`config.mk`:
```
export PLATFORM = asap7
export DESIGN_NAME = display_scan_ctrl
export DESIGN_NICKNAME = d
export VERILOG_FILES = /design/src/rtl/display_scan_ctrl.sv
export SDC_FILE = /design/constraint.sdc
export NUM_CORES = 1
export LEC_CHECK = 0
export ABC_AREA = 1
export BUFFER_PORTS_ARGS = -buffer_cell BUFx2_ASAP7_75t_R
export CAP_MARGIN = 20
export CORE_UTILIZATION = 47
export CORNER = BC
export CTS_BUF_LIST = BUFx16f_ASAP7_75t_R
export CTS_CLUSTER_SIZE = 16
export DETAILED_ROUTE_END_ITERATION = 8
export GPL_TIMING_DRIVEN = 0
export PLACE_DENSITY_LB_ADDON = 0.25
export SLEW_MARGIN = 20
export SYNTH_ARGS = -nofsm -noshare
export SYNTH_HDL_FRONTEND = slang
export SYNTH_SLANG_ARGS = --single-unit
```
`constraint.sdc`:
```
# times in ps, capacitances in fF
create_clock -name clk -period 290 [get_ports clk]
set_input_delay 58 -clock clk [delete_from_list [all_inputs] [get_ports clk]]
set_output_delay 58 -clock clk [all_outputs]
set_load 1 [all_outputs]
```
`src/rtl/display_scan_ctrl.sv`:
```
// display_scan_ctrl: two-digit 7-segment refresh scanner.
//
// Alternates the units and tens digits of a two-digit display by driving
// the active-low enables En_unidad / En_decena. A short blanking gap with
// both digits dark separates the lit slots so the segment pattern of one
// digit never bleeds onto the other while the mux is switching.
//
// En_decena doubles as the select of the downstream units/tens segment
// mux (1 = pass the units pattern).
//
// Optional build macro:
//   DISPLAY_SCAN_CTRL_LZB_EN  leading-zero blanking. When defined, the tens
//                             digit is kept dark during its slot whenever
//                             tens_zero is 1. Slot timing, digit_sel and
//                             slot_tick are unaffected, so perceived
//                             brightness and scan period do not change.
//
// All outputs are registered and decoded from the next state, so they
// change on the same clock edge on which the FSM enters a state.

module display_scan_ctrl #(
  parameter int REFRESH_DIV  = 50000,
  parameter int BLANK_CYCLES = 16
) (
  input  logic clk,
  input  logic rst_n,
  input  logic disp_en,
  input  logic tens_zero,
  output logic En_unidad,
  output logic En_decena,
  output logic digit_sel,
  output logic slot_tick
);

  // Counter width covers the longest dwell, with a floor of 2 so that a
  // 1-bit counter exists even for the smallest legal configuration.
  localparam int MAX_DWELL = (REFRESH_DIV > BLANK_CYCLES) ? REFRESH_DIV : BLANK_CYCLES;
  localparam int CNT_RANGE = (MAX_DWELL > 2) ? MAX_DWELL : 2;
  localparam int CNT_W     = $clog2(CNT_RANGE);

  // Terminal counts; a state is left when the counter reaches dwell-1.
  localparam logic [CNT_W-1:0] REFRESH_LAST = CNT_W'(REFRESH_DIV - 1);
  localparam logic [CNT_W-1:0] BLANK_LAST   = CNT_W'((BLANK_CYCLES > 0) ? (BLANK_CYCLES - 1) : 0);

  // When no blanking is requested the blank states are bypassed entirely.
  localparam bit NO_BLANK = (BLANK_CYCLES == 0);

  localparam logic [1:0] BLANK_U = 2'd0;
  localparam logic [1:0] UNITS   = 2'd1;
  localparam logic [1:0] BLANK_T = 2'd2;
  localparam logic [1:0] TENS    = 2'd3;

  logic [1:0]       state;
  logic [1:0]       state_next;
  logic [CNT_W-1:0] cnt;
  logic [CNT_W-1:0] cnt_next;

  logic lit_units_next;
  logic lit_tens_next;
  logic en_unidad_next;
  logic en_decena_next;
  logic digit_sel_next;
  logic slot_tick_next;

  // Next-state and dwell counter: the counter restarts at zero on every
  // state entry; a low disp_en parks the scan at the start of BLANK_U.
  always_comb begin
    state_next = state;
    cnt_next   = cnt + 1'b1;
    if (!disp_en) begin
      state_next = BLANK_U;
      cnt_next   = '0;
    end else begin
      case (state)
        BLANK_U: begin
          if (NO_BLANK || (cnt == BLANK_LAST)) begin
            state_next = UNITS;
            cnt_next   = '0;
          end
        end
        UNITS: begin
          if (cnt == REFRESH_LAST) begin
            state_next = NO_BLANK ? TENS : BLANK_T;
            cnt_next   = '0;
          end
        end
        BLANK_T: begin
          if (NO_BLANK || (cnt == BLANK_LAST)) begin
            state_next = TENS;
            cnt_next   = '0;
          end
        end
        TENS: begin
          if (cnt == REFRESH_LAST) begin
            state_next = NO_BLANK ? UNITS : BLANK_U;
            cnt_next   = '0;
          end
        end
        default: begin
          state_next = BLANK_U;
          cnt_next   = '0;
        end
      endcase
    end
  end

  // Output decode from the next state. Only one lit state can be entered
  // at a time, so the two enables can never both be low.
  always_comb begin
    lit_units_next = (state_next == UNITS);
    lit_tens_next  = (state_next == TENS);
    en_unidad_next = ~lit_units_next;
`ifdef DISPLAY_SCAN_CTRL_LZB_EN
    en_decena_next = ~lit_tens_next | tens_zero;
`else
    en_decena_next = ~lit_tens_next;
`endif
    digit_sel_next = digit_sel;
    if (lit_units_next) begin
      digit_sel_next = 1'b0;
    end else if (lit_tens_next) begin
      digit_sel_next = 1'b1;
    end
    slot_tick_next = (lit_units_next | lit_tens_next) & (cnt_next == REFRESH_LAST);
  end

`ifndef DISPLAY_SCAN_CTRL_LZB_EN
  // tens_zero only matters with leading-zero blanking built in.
  logic unused_tens_zero;
  assign unused_tens_zero = tens_zero;
`endif

  // State and dwell counter registers.
  always_ff @(posedge clk or negedge rst_n) begin
    if (!rst_n) begin
      state <= BLANK_U;
      cnt   <= '0;
    end else begin
      state <= state_next;
      cnt   <= cnt_next;
    end
  end

  // Output registers, updated on the same edge as the state register.
  always_ff @(posedge clk or negedge rst_n) begin
    if (!rst_n) begin
      En_unidad <= 1'b1;
      En_decena <= 1'b1;
      digit_sel <= 1'b0;
      slot_tick <= 1'b0;
    end else begin
      En_unidad <= en_unidad_next;
      En_decena <= en_decena_next;
      digit_sel <= digit_sel_next;
      slot_tick <= slot_tick_next;
    end
  end

endmodule

```
==> impl_results.rst, run 1 <==
.. list-table::
   :header-rows: 1

   * - Metric
     - Value
   * - Portion of total power attributed to the clock network
     - 62.6%
   * - Total area of multi-input combinational cells
     - 10.60 µm²
   * - Synthesized instance count
     - 142
   * - Number of hold violations in the final report
     - 0
   * - Net switching power
     - 55.80 µW
   * - Final setup margin
     - around 67 ps
   * - Setup repair after global routing missed its margin
     - no
   * - Dominant delay contributor by cell family on the critical path
     - simple AND/OR/NAND/NOR gates
   * - Summed negative setup slack over all endpoints
     - 0 ps
   * - Async set-or-reset flop fraction in the synthesized netlist
     - 100.0%
   * - Proportion of synthesized chip area in sequential cells
     - 41.15%
   * - HPWL reported at the end of detailed placement
     - 248.2 µm
   * - Worst IR Drop VDD
     - 3322 µV
   * - Leakage power summed over all cells
     - 0.01122 µW
   * - Area of the core
     - 42.34 µm²
   * - Kind of start point of the critical path
     - flip-flop
   * - Max stage delay cell, worst path
     - DFFASRHQNx1_ASAP7_75t_R
   * - Final wirelength
     - 319 µm
   * - Remaining routing DRC violations
     - 0
   * - Clock tree from TritonCTS
     - done
   * - Category of the critical setup timing path
     - reg -> reg
   * - Required @ worst endpoint
     - roughly 300 ps
   * - Via count normalized by instance count
     - 5.477
   * - Via total after detailed routing
     - 1,205
   * - Routed wire per std cell
     - around 1.5 µm
   * - Top cell type's share of synthesized area
     - roughly two fifths
   * - Count of antenna-violating nets left after detailed routing
     - 0
   * - Synth Flop Type
     - DFFASRHQNx1_ASAP7_75t_R
   * - Post-CTS Hold Fix Bufs
     - 0
   * - Most frequent standard cell in the layout excluding fill and tap cells
     - INVx1_ASAP7_75t_R
   * - Number of inserted filler cells in the final layout
     - 238
   * - Result of the run
     - completed
   * - Synthesis Warnings
     - 1
   * - Number of inserted diodes
     - 0
   * - Total of buffers placed on input and output ports
     - 5
   * - Number of gates resized after CTS
     - 0
   * - H-tree depth reported by CTS
     - 1
   * - Initial drt markers
     - 22
   * - Number of global-route vias before repair
     - 1,199
   * - Starting Density
     - 47.86%
   * - Weighted congestion reported at the end of routability-driven placement
     - 0.4949
   * - Maximum achievable frequency
     - 4.478 GHz
   * - Transition time of the tightest slew-check pin
     - 74.04 ps
   * - Post-synth cell types
     - 27
   * - Area growth from synthesis to final layout
     - 18.27%
   * - Number of top-level pins
     - 8
   * - Worst relative slew slack
     - 76.86%
   * - Hold crit path type
     - reg -> reg
   * - Arr. time, crit path
     - 237 ps
   * - Crit. End Element
     - flip-flop
   * - Synth area leaders
     - DFFASRHQNx1_ASAP7_75t_R (41%), NAND2x1_ASAP7_75t_R (8.2%), NOR2x1_ASAP7_75t_R (8.2%)
   * - Switching part of the total power
     - 25.02%
   * - Final setup skew
     - 1.491 ps
   * - Minimum clock period
     - approximately 220 ps
   * - Number of buffers added for setup after CTS
     - 0
   * - Detailed Routing Iterations Pass 1
     - 2
   * - Number of endpoints failing setup at the final stage
     - 0
   * - Summed instance area of the synthesized netlist
     - just over 20 µm²
   * - Number of standard-cell rows in the floorplan
     - 24
   * - Final number of max-transition violations
     - 0
   * - Biggest cell delay along the critical path
     - slightly above 50 ps
   * - Gate power share
     - 5.8%
   * - Commonest non-fill, non-tap cells in the layout
     - INVx1_ASAP7_75t_R (23), DFFASRHQNx1_ASAP7_75t_R (22), TIEHIx1_ASAP7_75t_R (22), NOR2x1_ASAP7_75t_R (19), NAND2x1_ASAP7_75t_R (19)
   * - Final critical-path share of the clock period
     - 77.01%
   * - Die Y
     - around 8.6 µm
   * - Total global routing overflow
     - 0
   * - Largest area contributor in the netlist
     - DFFASRHQNx1_ASAP7_75t_R
   * - Die X-Extent
     - 8.566 µm
   * - Pin count of the biggest net entering global routing
     - 23
   * - Number of buffers added by the clock tree synthesis step
     - 3
   * - Clock-pin slew reported for the worst setup and hold paths after clock tree synthesis
     - 8 ps
   * - Total routing resource utilization after global routing
     - 5.857%
   * - Footprint of the flip-flops and latches
     - 8.340 µm²
   * - Part of the total power dissipated in sequential elements
     - a little under a third
   * - Number of buffers on the longest clock path
     - 2
   * - First-pass GRT wire length
     - approximately 560 µm
   * - Latest clock arrival within the worst-skew pair
     - roughly 29 ps
   * - Floorplan die area
     - approximately 73 µm²
   * - Final #Nets
     - 177
   * - Max-cap violation count
     - 0
   * - Setup Slack @ Placement
     - roughly 69 ps
   * - Flip-flop and latch count after synthesis
     - 22
   * - Number of clock sinks
     - 22
   * - Largest fanout on the critical path
     - 5
   * - Worst path bufs/invs
     - 0
   * - PD cells
     - 9306 nW/µm²
   * - Clock Root Buffer
     - BUFx16f_ASAP7_75t_R
   * - Share of post-route cells with drive strength above 1
     - around a fifth
   * - Mean area per synthesized cell
     - 0.1427 µm²
   * - Internal power
     - around 170 µW
   * - Cells traversed along the worst timing path
     - NOR2x2 > NAND2x2 > NOR3x2 > AOI21x1 > OAI21x1 > AOI21x1 > NAND3x1 > NOR2x2
==> Yosys cell counts, types with 2 or more instances <==
cell                     count
OAI21x1_ASAP7_75t_R          6
NOR2x2_ASAP7_75t_R           7
AND4x1_ASAP7_75t_R           2
AOI21x1_ASAP7_75t_R          7
DFFASRHQNx1_ASAP7_75t_R     22
XOR2x2_ASAP7_75t_R           3
NAND3x1_ASAP7_75t_R          9
NOR2x1_ASAP7_75t_R          19
AND3x1_ASAP7_75t_R           3
NAND2x2_ASAP7_75t_R          2
AO21x1_ASAP7_75t_R           2
NAND2x1_ASAP7_75t_R         19
AND2x2_ASAP7_75t_R           5
INVx1_ASAP7_75t_R           23
==> layer usage <==
metal | wire, µm | GRT usage (%)
M2 | 119 | 12.29
M3 | 175 | 12.45
M4 | 15 | 1.481
M5 | 7 | 2.126
M6 | 0 | 0
M7 | 0 | 0
==> layout make-up <==
class / instances / area share, %
timing repair buffer: 5 / 1.521
clock inverter: 1 / 0.2433
inverter: 24 / 4.501
tap: 48 / 5.839
tie: 22 / 4.015
sequential: 22 / 34.79
multi-input combinational: 93 / 44.22
clock buffer: 3 / 4.015
buffer: 2 / 0.8516
==> sequential cells by signal (all words and copies together), names as in the netlist <==
signal,flops
En_decena,1
En_unidad,1
cnt,16
digit_sel,1
slot_tick,1
state,2
==> power groups by stage <==
stage                     sequential, µW  clock (µW)  combinational [µW]
after floorplan                     71.7           0                9.46
after global placement              71.7           0                12.7
after detailed placement            71.8           0                12.9
after CTS                           70.6         140                12.8
after global routing                70.6         145                13.8
final                               70.6         140                12.8
==> cells by family after synthesis <==
group	Yosys count	share of synthesized area, %
xor gates and xnor gates	3	2.374
DFF	22	41.15
and+or+nand+nor	72	39.64
other	1	0.2158
AOI/OAI and AO/OA	18	10.29
buffers and inverters	26	6.331
==> through the flow <==
step / cells / power (µW) / utilization, % / cell area [µm²] / hold slack [ps]
6_report: 220 / 223.1 / 56.61 / 23.97 / 40.47
5_1_grt: 220 / 229.1 / 56.61 / 23.97 / 40.58
4_1_cts: 220 / 223.9 / 56.61 / 23.97 / 40.51
3_5_place_dp: 216 / 84.65 / 54.20 / 22.95 / 40.65
3_3_place_gp: 216 / 84.44 / 54.20 / 22.95 / 39.91
2_1_floorplan: 163 / 81.14 / - / 21.18 / 32.21
==> worst reg2reg max path: stages, from the launching register on <==
cell	delay, ps
DFFASRHQNx1_ASAP7_75t_R	51
NOR2x2_ASAP7_75t_R	24
NAND2x2_ASAP7_75t_R	27
NOR3x2_ASAP7_75t_R	19
AOI21x1_ASAP7_75t_R	19
OAI21x1_ASAP7_75t_R	28
AOI21x1_ASAP7_75t_R	22
NAND3x1_ASAP7_75t_R	13
NOR2x2_ASAP7_75t_R	8
==> worst paths after layout <==
kind                          start  depth (start not counted)  slack [ps]        end
setup / recovery             cnt[1]                          8          67  slot_tick
setup reg to reg             cnt[1]                          8          67  slot_tick
min in group asynchronous     rst_n                          1          41     cnt[6]
hold reg to reg            state[1]                          1          40  En_unidad
hold / removal             state[1]                          1          40  En_unidad
max in group asynchronous     rst_n                          1         215  En_unidad
No activity file was read; power rests on OpenSTA's default activity.
==> inputs of run 2 (changes only) <==
Clock period 290 ps to 200 ps, I/O delays scaled along.
==> impl_results.rst, run 2 (synthesis results as in run 1) <==
.. list-table::
   :header-rows: 1

   * - Metric
     - Value
   * - Result of the run
     - finished with violations (was completed)
   * - Violated checks
     - setup timing
   * - Largest registers
     - cnt (16), state (2) (unchanged)
   * - Detailed Routing Iterations Pass 1
     - 2 (unchanged)
   * - Number of endpoints failing setup at the final stage
     - 1 (was 0)
   * - Post-CTS Hold Fix Bufs
     - 0 (unchanged)
   * - Part of the total power dissipated in sequential elements
     - 31.3% (was 31.6%)
   * - Number of buffers on the longest clock path
     - 2 (unchanged)
   * - Transition time of the tightest slew-check pin
     - 71.34 ps (was 74.04 ps)
   * - Biggest cell delay along the critical path
     - 48 ps (was 51 ps)
   * - Number of inserted diodes
     - 0 (unchanged)
   * - Max stage delay cell, worst path
     - DFFASRHQNx1_ASAP7_75t_R (unchanged)
   * - Final critical-path share of the clock period
     - 102.5% (was 77.01%)
   * - Arr. time, crit path
     - 229 ps (was 237 ps)
   * - Weighted congestion reported at the end of routability-driven placement
     - 0.4969 (was 0.4949)
   * - Crit-path most repeated cell
     - NOR2x2_ASAP7_75t_R
   * - Final number of max-transition violations
     - 0 (unchanged)
   * - Clock Root Buffer
     - BUFx16f_ASAP7_75t_R (unchanged)
   * - Portion of total power attributed to the clock network
     - 60.6% (was 62.6%)
   * - Max-cap violation count
     - 0 (unchanged)
   * - Area of the core
     - 42.34 µm² (unchanged)
   * - Leakage power summed over all cells
     - 0.01476 µW (was 0.01122 µW)
   * - Final setup skew
     - 1.863 ps (was 1.491 ps)
   * - Number of hold violations in the final report
     - 0 (unchanged)
   * - Floorplan die area
     - 73.38 µm² (unchanged)
   * - Hold crit path type
     - in -> async (was reg -> reg)
   * - Number of flip-flops in the largest register
     - 16 (unchanged)
   * - Summed negative setup slack over all endpoints
     - -5.069 ps (was 0 ps)
   * - Required @ worst endpoint
     - 224 ps (was 304 ps)
   * - Number of cells in the design after placement
     - 216 (unchanged)
   * - Worst relative slew slack
     - 77.71% (was 76.86%)
   * - Remaining routing DRC violations
     - 0 (unchanged)
   * - Starting Density
     - 47.86% (unchanged)
   * - Minimum clock period
     - 205.1 ps (was 223.3 ps)
   * - Filler-free cell count of the finished design
     - 245 (was 220)
   * - Switching part of the total power
     - 24.06% (was 25.02%)
   * - Total global routing overflow
     - 0 (unchanged)
   * - Area growth from synthesis to final layout
     - 30.65% (was 18.27%)
   * - Die Y
     - 8.566 µm (unchanged)
   * - Gate power share
     - 8.0% (was 5.8%)
   * - Category of the critical setup timing path
     - reg -> reg (unchanged)
   * - Latest clock arrival within the worst-skew pair
     - 29 ps (about the same)
   * - Routed wire per std cell
     - 1.437 µm (was 1.450 µm)
   * - Total routing resource utilization after global routing
     - 6.425% (was 5.857%)
   * - Pin count of the biggest net entering global routing
     - 23 (unchanged)
   * - Number of top-level pins
     - 8 (unchanged)
   * - Number of clock sinks
     - 22 (unchanged)
   * - Count of antenna-violating nets left after detailed routing
     - 0 (unchanged)
   * - Final #Nets
     - 203 (was 177)
   * - Initial drt markers
     - 2 (was 22)
   * - Share of post-route cells with drive strength above 1
     - 30.96% (was 19.77%)
   * - Register with the most flip-flops
     - cnt (unchanged)
   * - Die X-Extent
     - 8.566 µm (unchanged)
   * - Commonest non-fill, non-tap cells in the layout
     - BUFx3_ASAP7_75t_R (24), INVx1_ASAP7_75t_R (23), DFFASRHQNx1_ASAP7_75t_R (22), TIEHIx1_ASAP7_75t_R (22), NOR2x1_ASAP7_75t_R (19) (was INVx1_ASAP7_75t_R (23), DFFASRHQNx1_ASAP7_75t_R (22), TIEHIx1_ASAP7_75t_R (22), NOR2x1_ASAP7_75t_R (19), NAND2x1_ASAP7_75t_R (19))
   * - Most frequent standard cell in the layout excluding fill and tap cells
     - BUFx3_ASAP7_75t_R (was INVx1_ASAP7_75t_R)
   * - Kind of start point of the critical path
     - flip-flop (unchanged)
   * - Clock-pin slew reported for the worst setup and hold paths after clock tree synthesis
     - 9 ps (was 8 ps)
   * - Sum of M3 wire segment lengths after detailed routing
     - 198 µm (was 175 µm)
   * - Number of inserted filler cells in the final layout
     - 227 (was 238)
   * - HPWL reported at the end of detailed placement
     - 251 µm (was 248.2 µm)
   * - Worst IR Drop VDD
     - 4366 µV (was 3322 µV)
   * - Total of buffers placed on input and output ports
     - 5 (unchanged)
   * - PD cells
     - 12,250 nW/µm² (was 9306 nW/µm²)
   * - WL M4
     - 23 µm (was 15 µm)
   * - Via count normalized by instance count
     - 5.359 (was 5.477)
   * - Maximum achievable frequency
     - 4.876 GHz (was 4.478 GHz)
   * - Final setup margin
     - -5.069 ps (was 66.69 ps)
   * - Final wirelength
     - 352 µm (was 319 µm)
   * - Largest fanout on the critical path
     - 4 (was 5)
   * - Number of buffers added by the clock tree synthesis step
     - 3 (unchanged)
   * - Crit. End Element
     - flip-flop (unchanged)
   * - Number of global-route vias before repair
     - 1,344 (was 1,199)
   * - H-tree depth reported by CTS
     - 1 (unchanged)
   * - Wl on M2
     - 125 µm (was 119 µm)
   * - Cells traversed along the worst timing path
     - NOR2x2 > NAND2x2 > NOR2x2 > NAND2x2 > NOR2x2 > XOR2x2 > NOR2x2 > NAND3x1 > NOR2x2 (was NOR2x2 > NAND2x2 > NOR3x2 > AOI21x1 > OAI21x1 > AOI21x1 > NAND3x1 > NOR2x2)
   * - Clock tree from TritonCTS
     - done (unchanged)
   * - Internal power
     - 246.2 µW (was 167.2 µW)
   * - Number of standard-cell rows in the floorplan
     - 24 (unchanged)
   * - First-pass GRT wire length
     - 612 µm (was 555 µm)
   * - Via total after detailed routing
     - 1,313 (was 1,205)
   * - Net switching power
     - 78.02 µW (was 55.80 µW)
   * - Setup repair after global routing missed its margin
     - yes (was no)
## run 2: changes by cell type in the layout (fill, tap and decap cells not counted)
cell	delta
INVx2_ASAP7_75t_R	-1
NAND2x1_ASAP7_75t_R	-2
NAND2x2_ASAP7_75t_R	+2
BUFx3_ASAP7_75t_R	+23
BUFx6f_ASAP7_75t_R	+3
## run 2: layout make-up
type                       instances  area, µm²  share of cell area, %
buffer                             2     0.2041                 0.7709
clock buffer                       3     0.9623                  3.634
inverter                          24      1.079                  4.075
tap                               48      1.400                  5.286
multi-input combinational         93      10.72                  40.47
tie                               22     0.9623                  3.634
timing repair buffer              31      2.814                  10.63
sequential                        22      8.340                  31.50
## run 2: path summary, 6_finish.rpt
path | depth (start not counted) | start | slack (ps) | endpoint
max | 9 | cnt[2] | -5 | slot_tick
min | 1 | rst_n | 22 | cnt[8]
max reg2reg | 9 | cnt[2] | -5 | slot_tick
min reg2reg | 1 | state[1] | 41 | En_unidad
max in group asynchronous | 1 | rst_n | 145 | En_unidad
min in group clk | 2 | disp_en | 31 | cnt[1]
## run 2: timing repair
action,CTS,global route
endpoints found under the hold margin,0,0
resized for setup,1,3
cloned,0,0
pin swaps,8,14
setup buffers,19,7
endpoints found under the setup margin,5,2
## run 2: worst max-delay path, delay by kind of cell, from the launching register on
family                    cells  cell delay (ps)
DFF                           1               48
xor gates and xnor gates      1               29
and+or+nand+nor               8              120
## run 2: metal layers
metal | global-route usage (%) | vias to the layer above | part of all wire (%)
M7 | 0 | - | 0
M4 | 1.755 | 9 | 6.5
M5 | 1.552 | 0 | 1.4
M1 | - | 527 | -
M2 | 13.19 | 732 | 36
M3 | 14.35 | 45 | 56
M6 | 0 | 0 | 0
## run 2: stage by stage
stage	setup slack, ps	total power, µW	hold WS (ps)	cell area [µm²]	util [%]
floorplan	-4.845	117.7	14.21	21.24	-
global placement	-16.98	122.4	40.09	23.01	54.34
detailed placement	-20.17	122.7	40.56	23.01	54.34
CTS	-0.2913	325.5	22.67	25.75	60.81
global route	-9.717	332.1	23.50	26.48	62.53
finish	-5.069	324.2	21.56	26.48	62.53
## run 2: power by group through the flow
stage	registers (µW)	logic [µW]	clock network [µW]
finish	102	26.1	197
global route	102	27.7	203
CTS	102	24.9	199
detailed placement	104	18.6	0
global placement	104	18.4	0
floorplan	104	13.7	0
==> inputs of run 3 (changes only) <==
Settings changed: CORE_ASPECT_RATIO set to 0.75.
==> impl_results.rst, run 3 (synthesis results as in run 1) <==
.. list-table::
   :header-rows: 1

   * - Metric
     - Value
   * - Number of hold violations in the final report
     - 0 (unchanged)
   * - Kind of start point of the critical path
     - flip-flop (unchanged)
   * - Number of top-level pins
     - 8 (unchanged)
   * - Post-CTS Hold Fix Bufs
     - 0 (unchanged)
   * - Routed wire per std cell
     - 1.433 µm (was 1.437 µm)
   * - Required @ worst endpoint
     - 224 ps (about the same)
   * - Number of clock sinks
     - 22 (unchanged)
   * - Footprint of the flip-flops and latches
     - 8.340 µm² (unchanged)
   * - Internal power
     - 246.7 µW (was 246.2 µW)
   * - Area growth from synthesis to final layout
     - 26.62% (was 30.65%)
   * - Total routing resource utilization after global routing
     - 5.992% (was 6.425%)
   * - Number of global-route vias before repair
     - 1,213 (was 1,344)
   * - Largest fanout on the critical path
     - 4 (unchanged)
   * - Part of the total power dissipated in sequential elements
     - 30.7% (was 31.3%)
   * - Maximum achievable frequency
     - 4.905 GHz (was 4.876 GHz)
   * - PD cells
     - 12,880 nW/µm² (was 12,250 nW/µm²)
   * - Hold crit path type
     - in -> async (unchanged)
   * - Gate power share
     - 7.5% (was 8.0%)
   * - Arr. time, crit path
     - 227 ps (was 229 ps)
   * - Switching part of the total power
     - 25.37% (was 24.06%)
   * - Initial drt markers
     - 14 (was 2)
   * - Violated checks
     - setup timing (unchanged)
   * - Setup Slack @ Placement
     - -17.57 ps (was -20.17 ps)
   * - Largest registers
     - cnt (16), state (2) (unchanged)
   * - Number of standard-cell rows in the floorplan
     - 20 (was 24)
   * - Total global routing overflow
     - 0 (unchanged)
   * - Final number of max-transition violations
     - 0 (unchanged)
   * - Cells on worst reg2reg path
     - 9 (unchanged)
   * - Reg2Reg Launch Point
     - cnt[2] (unchanged)
   * - Final setup skew
     - 1.741 ps (was 1.863 ps)
   * - Filler-free cell count of the finished design
     - 233 (was 245)
   * - Final wirelength
     - 334 µm (was 352 µm)
   * - Sum of M3 wire segment lengths after detailed routing
     - 164 µm (was 198 µm)
   * - Net switching power
     - 83.86 µW (was 78.02 µW)
   * - Detailed Routing Iterations Pass 1
     - 3 (was 2)
   * - Die Y
     - 7.687 µm (was 8.566 µm)
   * - WL M4
     - 24 µm (was 23 µm)
   * - Final #Nets
     - 198 (was 203)
   * - Transition time of the tightest slew-check pin
     - 73.27 ps (was 71.34 ps)
   * - Clock tree from TritonCTS
     - done (unchanged)
   * - Worst relative slew slack
     - 77.10% (was 77.71%)
   * - Minimum clock period
     - 203.9 ps (was 205.1 ps)
   * - Number of endpoints failing setup at the final stage
     - 2 (was 1)
   * - Starting Density
     - 50.00% (was 47.86%)
   * - Wl on M2
     - 132 µm (was 125 µm)
   * - H-tree depth reported by CTS
     - 1 (unchanged)
   * - Leakage power summed over all cells
     - 0.01387 µW (was 0.01476 µW)
   * - Max-cap violation count
     - 0 (unchanged)
   * - Total area of multi-input combinational cells
     - 10.66 µm² (was 10.72 µm²)
   * - Area of the core
     - 40.53 µm² (was 42.34 µm²)
   * - Latest clock arrival within the worst-skew pair
     - 30 ps (was 29 ps)
   * - Final critical-path share of the clock period
     - 101.9% (was 102.5%)
   * - Clock Root Buffer
     - BUFx16f_ASAP7_75t_R (unchanged)
   * - Die X-Extent
     - 9.582 µm (was 8.566 µm)
   * - Most frequent standard cell in the layout excluding fill and tap cells
     - INVx1_ASAP7_75t_R (was BUFx3_ASAP7_75t_R)
   * - Number of inserted filler cells in the final layout
     - 194 (was 227)
   * - Total of buffers placed on input and output ports
     - 5 (unchanged)
   * - Number of buffers on the longest clock path
     - 2 (unchanged)
   * - Number of inserted diodes
     - 0 (unchanged)
   * - Final setup margin
     - -3.870 ps (was -5.069 ps)
   * - Endpoint of the lowest-slack register-to-register path
     - slot_tick (unchanged)
   * - Commonest non-fill, non-tap cells in the layout
     - INVx1_ASAP7_75t_R (23), DFFASRHQNx1_ASAP7_75t_R (22), TIEHIx1_ASAP7_75t_R (22), BUFx3_ASAP7_75t_R (22), NOR2x1_ASAP7_75t_R (19) (was BUFx3_ASAP7_75t_R (24), INVx1_ASAP7_75t_R (23), DFFASRHQNx1_ASAP7_75t_R (22), TIEHIx1_ASAP7_75t_R (22), NOR2x1_ASAP7_75t_R (19))
   * - Worst IR Drop VDD
     - 5464 µV (was 4366 µV)
   * - Floorplan die area
     - 73.66 µm² (was 73.38 µm²)
   * - Number of cells in the design after placement
     - 208 (was 216)
   * - Worst hold margin
     - 21.00 ps (was 21.56 ps)
   * - Count of antenna-violating nets left after detailed routing
     - 0 (unchanged)
   * - HPWL reported at the end of detailed placement
     - 232.8 µm (was 251 µm)
   * - Category of the critical setup timing path
     - reg -> reg (unchanged)
   * - Clock-pin slew reported for the worst setup and hold paths after clock tree synthesis
     - 9 ps (about the same)
   * - Weighted congestion reported at the end of routability-driven placement
     - 0.5282 (was 0.4969)
   * - First-pass GRT wire length
     - 540 µm (was 612 µm)
   * - Remaining routing DRC violations
     - 0 (unchanged)
   * - Result of the run
     - finished with violations (unchanged)
   * - Register with the most flip-flops
     - cnt (unchanged)
   * - Via count normalized by instance count
     - 5.790 (was 5.359)
   * - Crit. End Element
     - flip-flop (unchanged)
   * - Number of flip-flops in the largest register
     - 16 (unchanged)
   * - Pin count of the biggest net entering global routing
     - 23 (unchanged)
   * - Portion of total power attributed to the clock network
     - 61.8% (was 60.6%)
   * - Number of buffers added by the clock tree synthesis step
     - 3 (unchanged)
   * - Summed negative setup slack over all endpoints
     - -4.785 ps (was -5.069 ps)
   * - Share of post-route cells with drive strength above 1
     - 29.02% (was 30.96%)
   * - Setup repair after global routing missed its margin
     - yes (unchanged)
   * - Via total after detailed routing
     - 1,349 (was 1,313)
   * - Register-to-register path setup slack
     - -4 ps (was -5 ps)
-- run 3: cell count changes in the layout (fill, tap and decap cells not counted), sizes merged --
| cell | previous run | this run |
|---|---|---|
| BUF | 36 | 31 |
| INV | 24 | 25 |
-- run 3: through the flow --
stage / total power [µW] / utilization, % / area, µm²
6_report: 330.5 / 63.31 / 25.66
5_1_grt: 337.0 / 63.31 / 25.66
4_1_cts: 329.8 / 61.73 / 25.02
2_1_floorplan: 117.7 / - / 21.24
3_3_place_gp: 122.4 / 56.19 / 22.77
3_5_place_dp: 122.6 / 56.19 / 22.77
-- run 3: critical path, cell delays in order, from the launching register on --
cell and delay, ps:
DFFASRHQNx1_ASAP7_75t_R 48, NOR2x2_ASAP7_75t_R 20, NAND2x2_ASAP7_75t_R 21, NOR2x2_ASAP7_75t_R 19, NAND2x2_ASAP7_75t_R 15, NOR2x2_ASAP7_75t_R 12
XOR2x2_ASAP7_75t_R 29, NOR2x2_ASAP7_75t_R 9, NAND3x1_ASAP7_75t_R 16, NOR2x2_ASAP7_75t_R 8
-- run 3: timing repair --
action                                  4_1_cts  5_1_grt
pin swaps                                    10        6
resized for setup                             0        1
setup buffers                                14        7
endpoints found under the setup margin        3        2
gates cloned                                  0        0
-- run 3: routing by layer --
metal  track usage [%]  part of all wire [%]  up-vias
M1                   -                     -      518
M2               13.03                    40      752
M3               11.81                    49       63
M4               2.283                   7.2       16
M5               2.372                   3.9        0
M6                   0                     0        0
M7                   0                     0        -
-- run 3: worst max-delay path by stage --
stage / end / depth (start not counted) / start / slack [ps]
2_1_floorplan: slot_tick / 8 / cnt[2] / -5
3_3_place_gp: slot_tick / 8 / cnt[2] / -16
3_5_place_dp: slot_tick / 8 / cnt[2] / -18
4_1_cts: slot_tick / 9 / cnt[5] / -4
5_1_grt: slot_tick / 9 / cnt[2] / -10
6_report: slot_tick / 9 / cnt[2] / -4
-- run 3: layout make-up --
cell class | count | share of cell area, %
Tap cell | 40 | 4.545
Timing Repair Buffer | 26 | 8.580
Sequential cell | 22 | 32.50
Clock inverter | 1 | 0.2273
Multi-Input combinational cell | 93 | 41.53
Clock buffer | 3 | 3.750
Tie cell | 22 | 3.750
Buffer | 2 | 0.9091
Inverter | 24 | 4.205
-- run 3: power groups by stage --
stage	Sequential [µW]	Clock, µW	Combinational [µW]
after floorplan	104	0	13.7
after global placement	104	0	18.4
after detailed placement	104	0	18.5
after CTS	102	205	23.1
after global routing	102	209	26.1
final	102	204	24.7
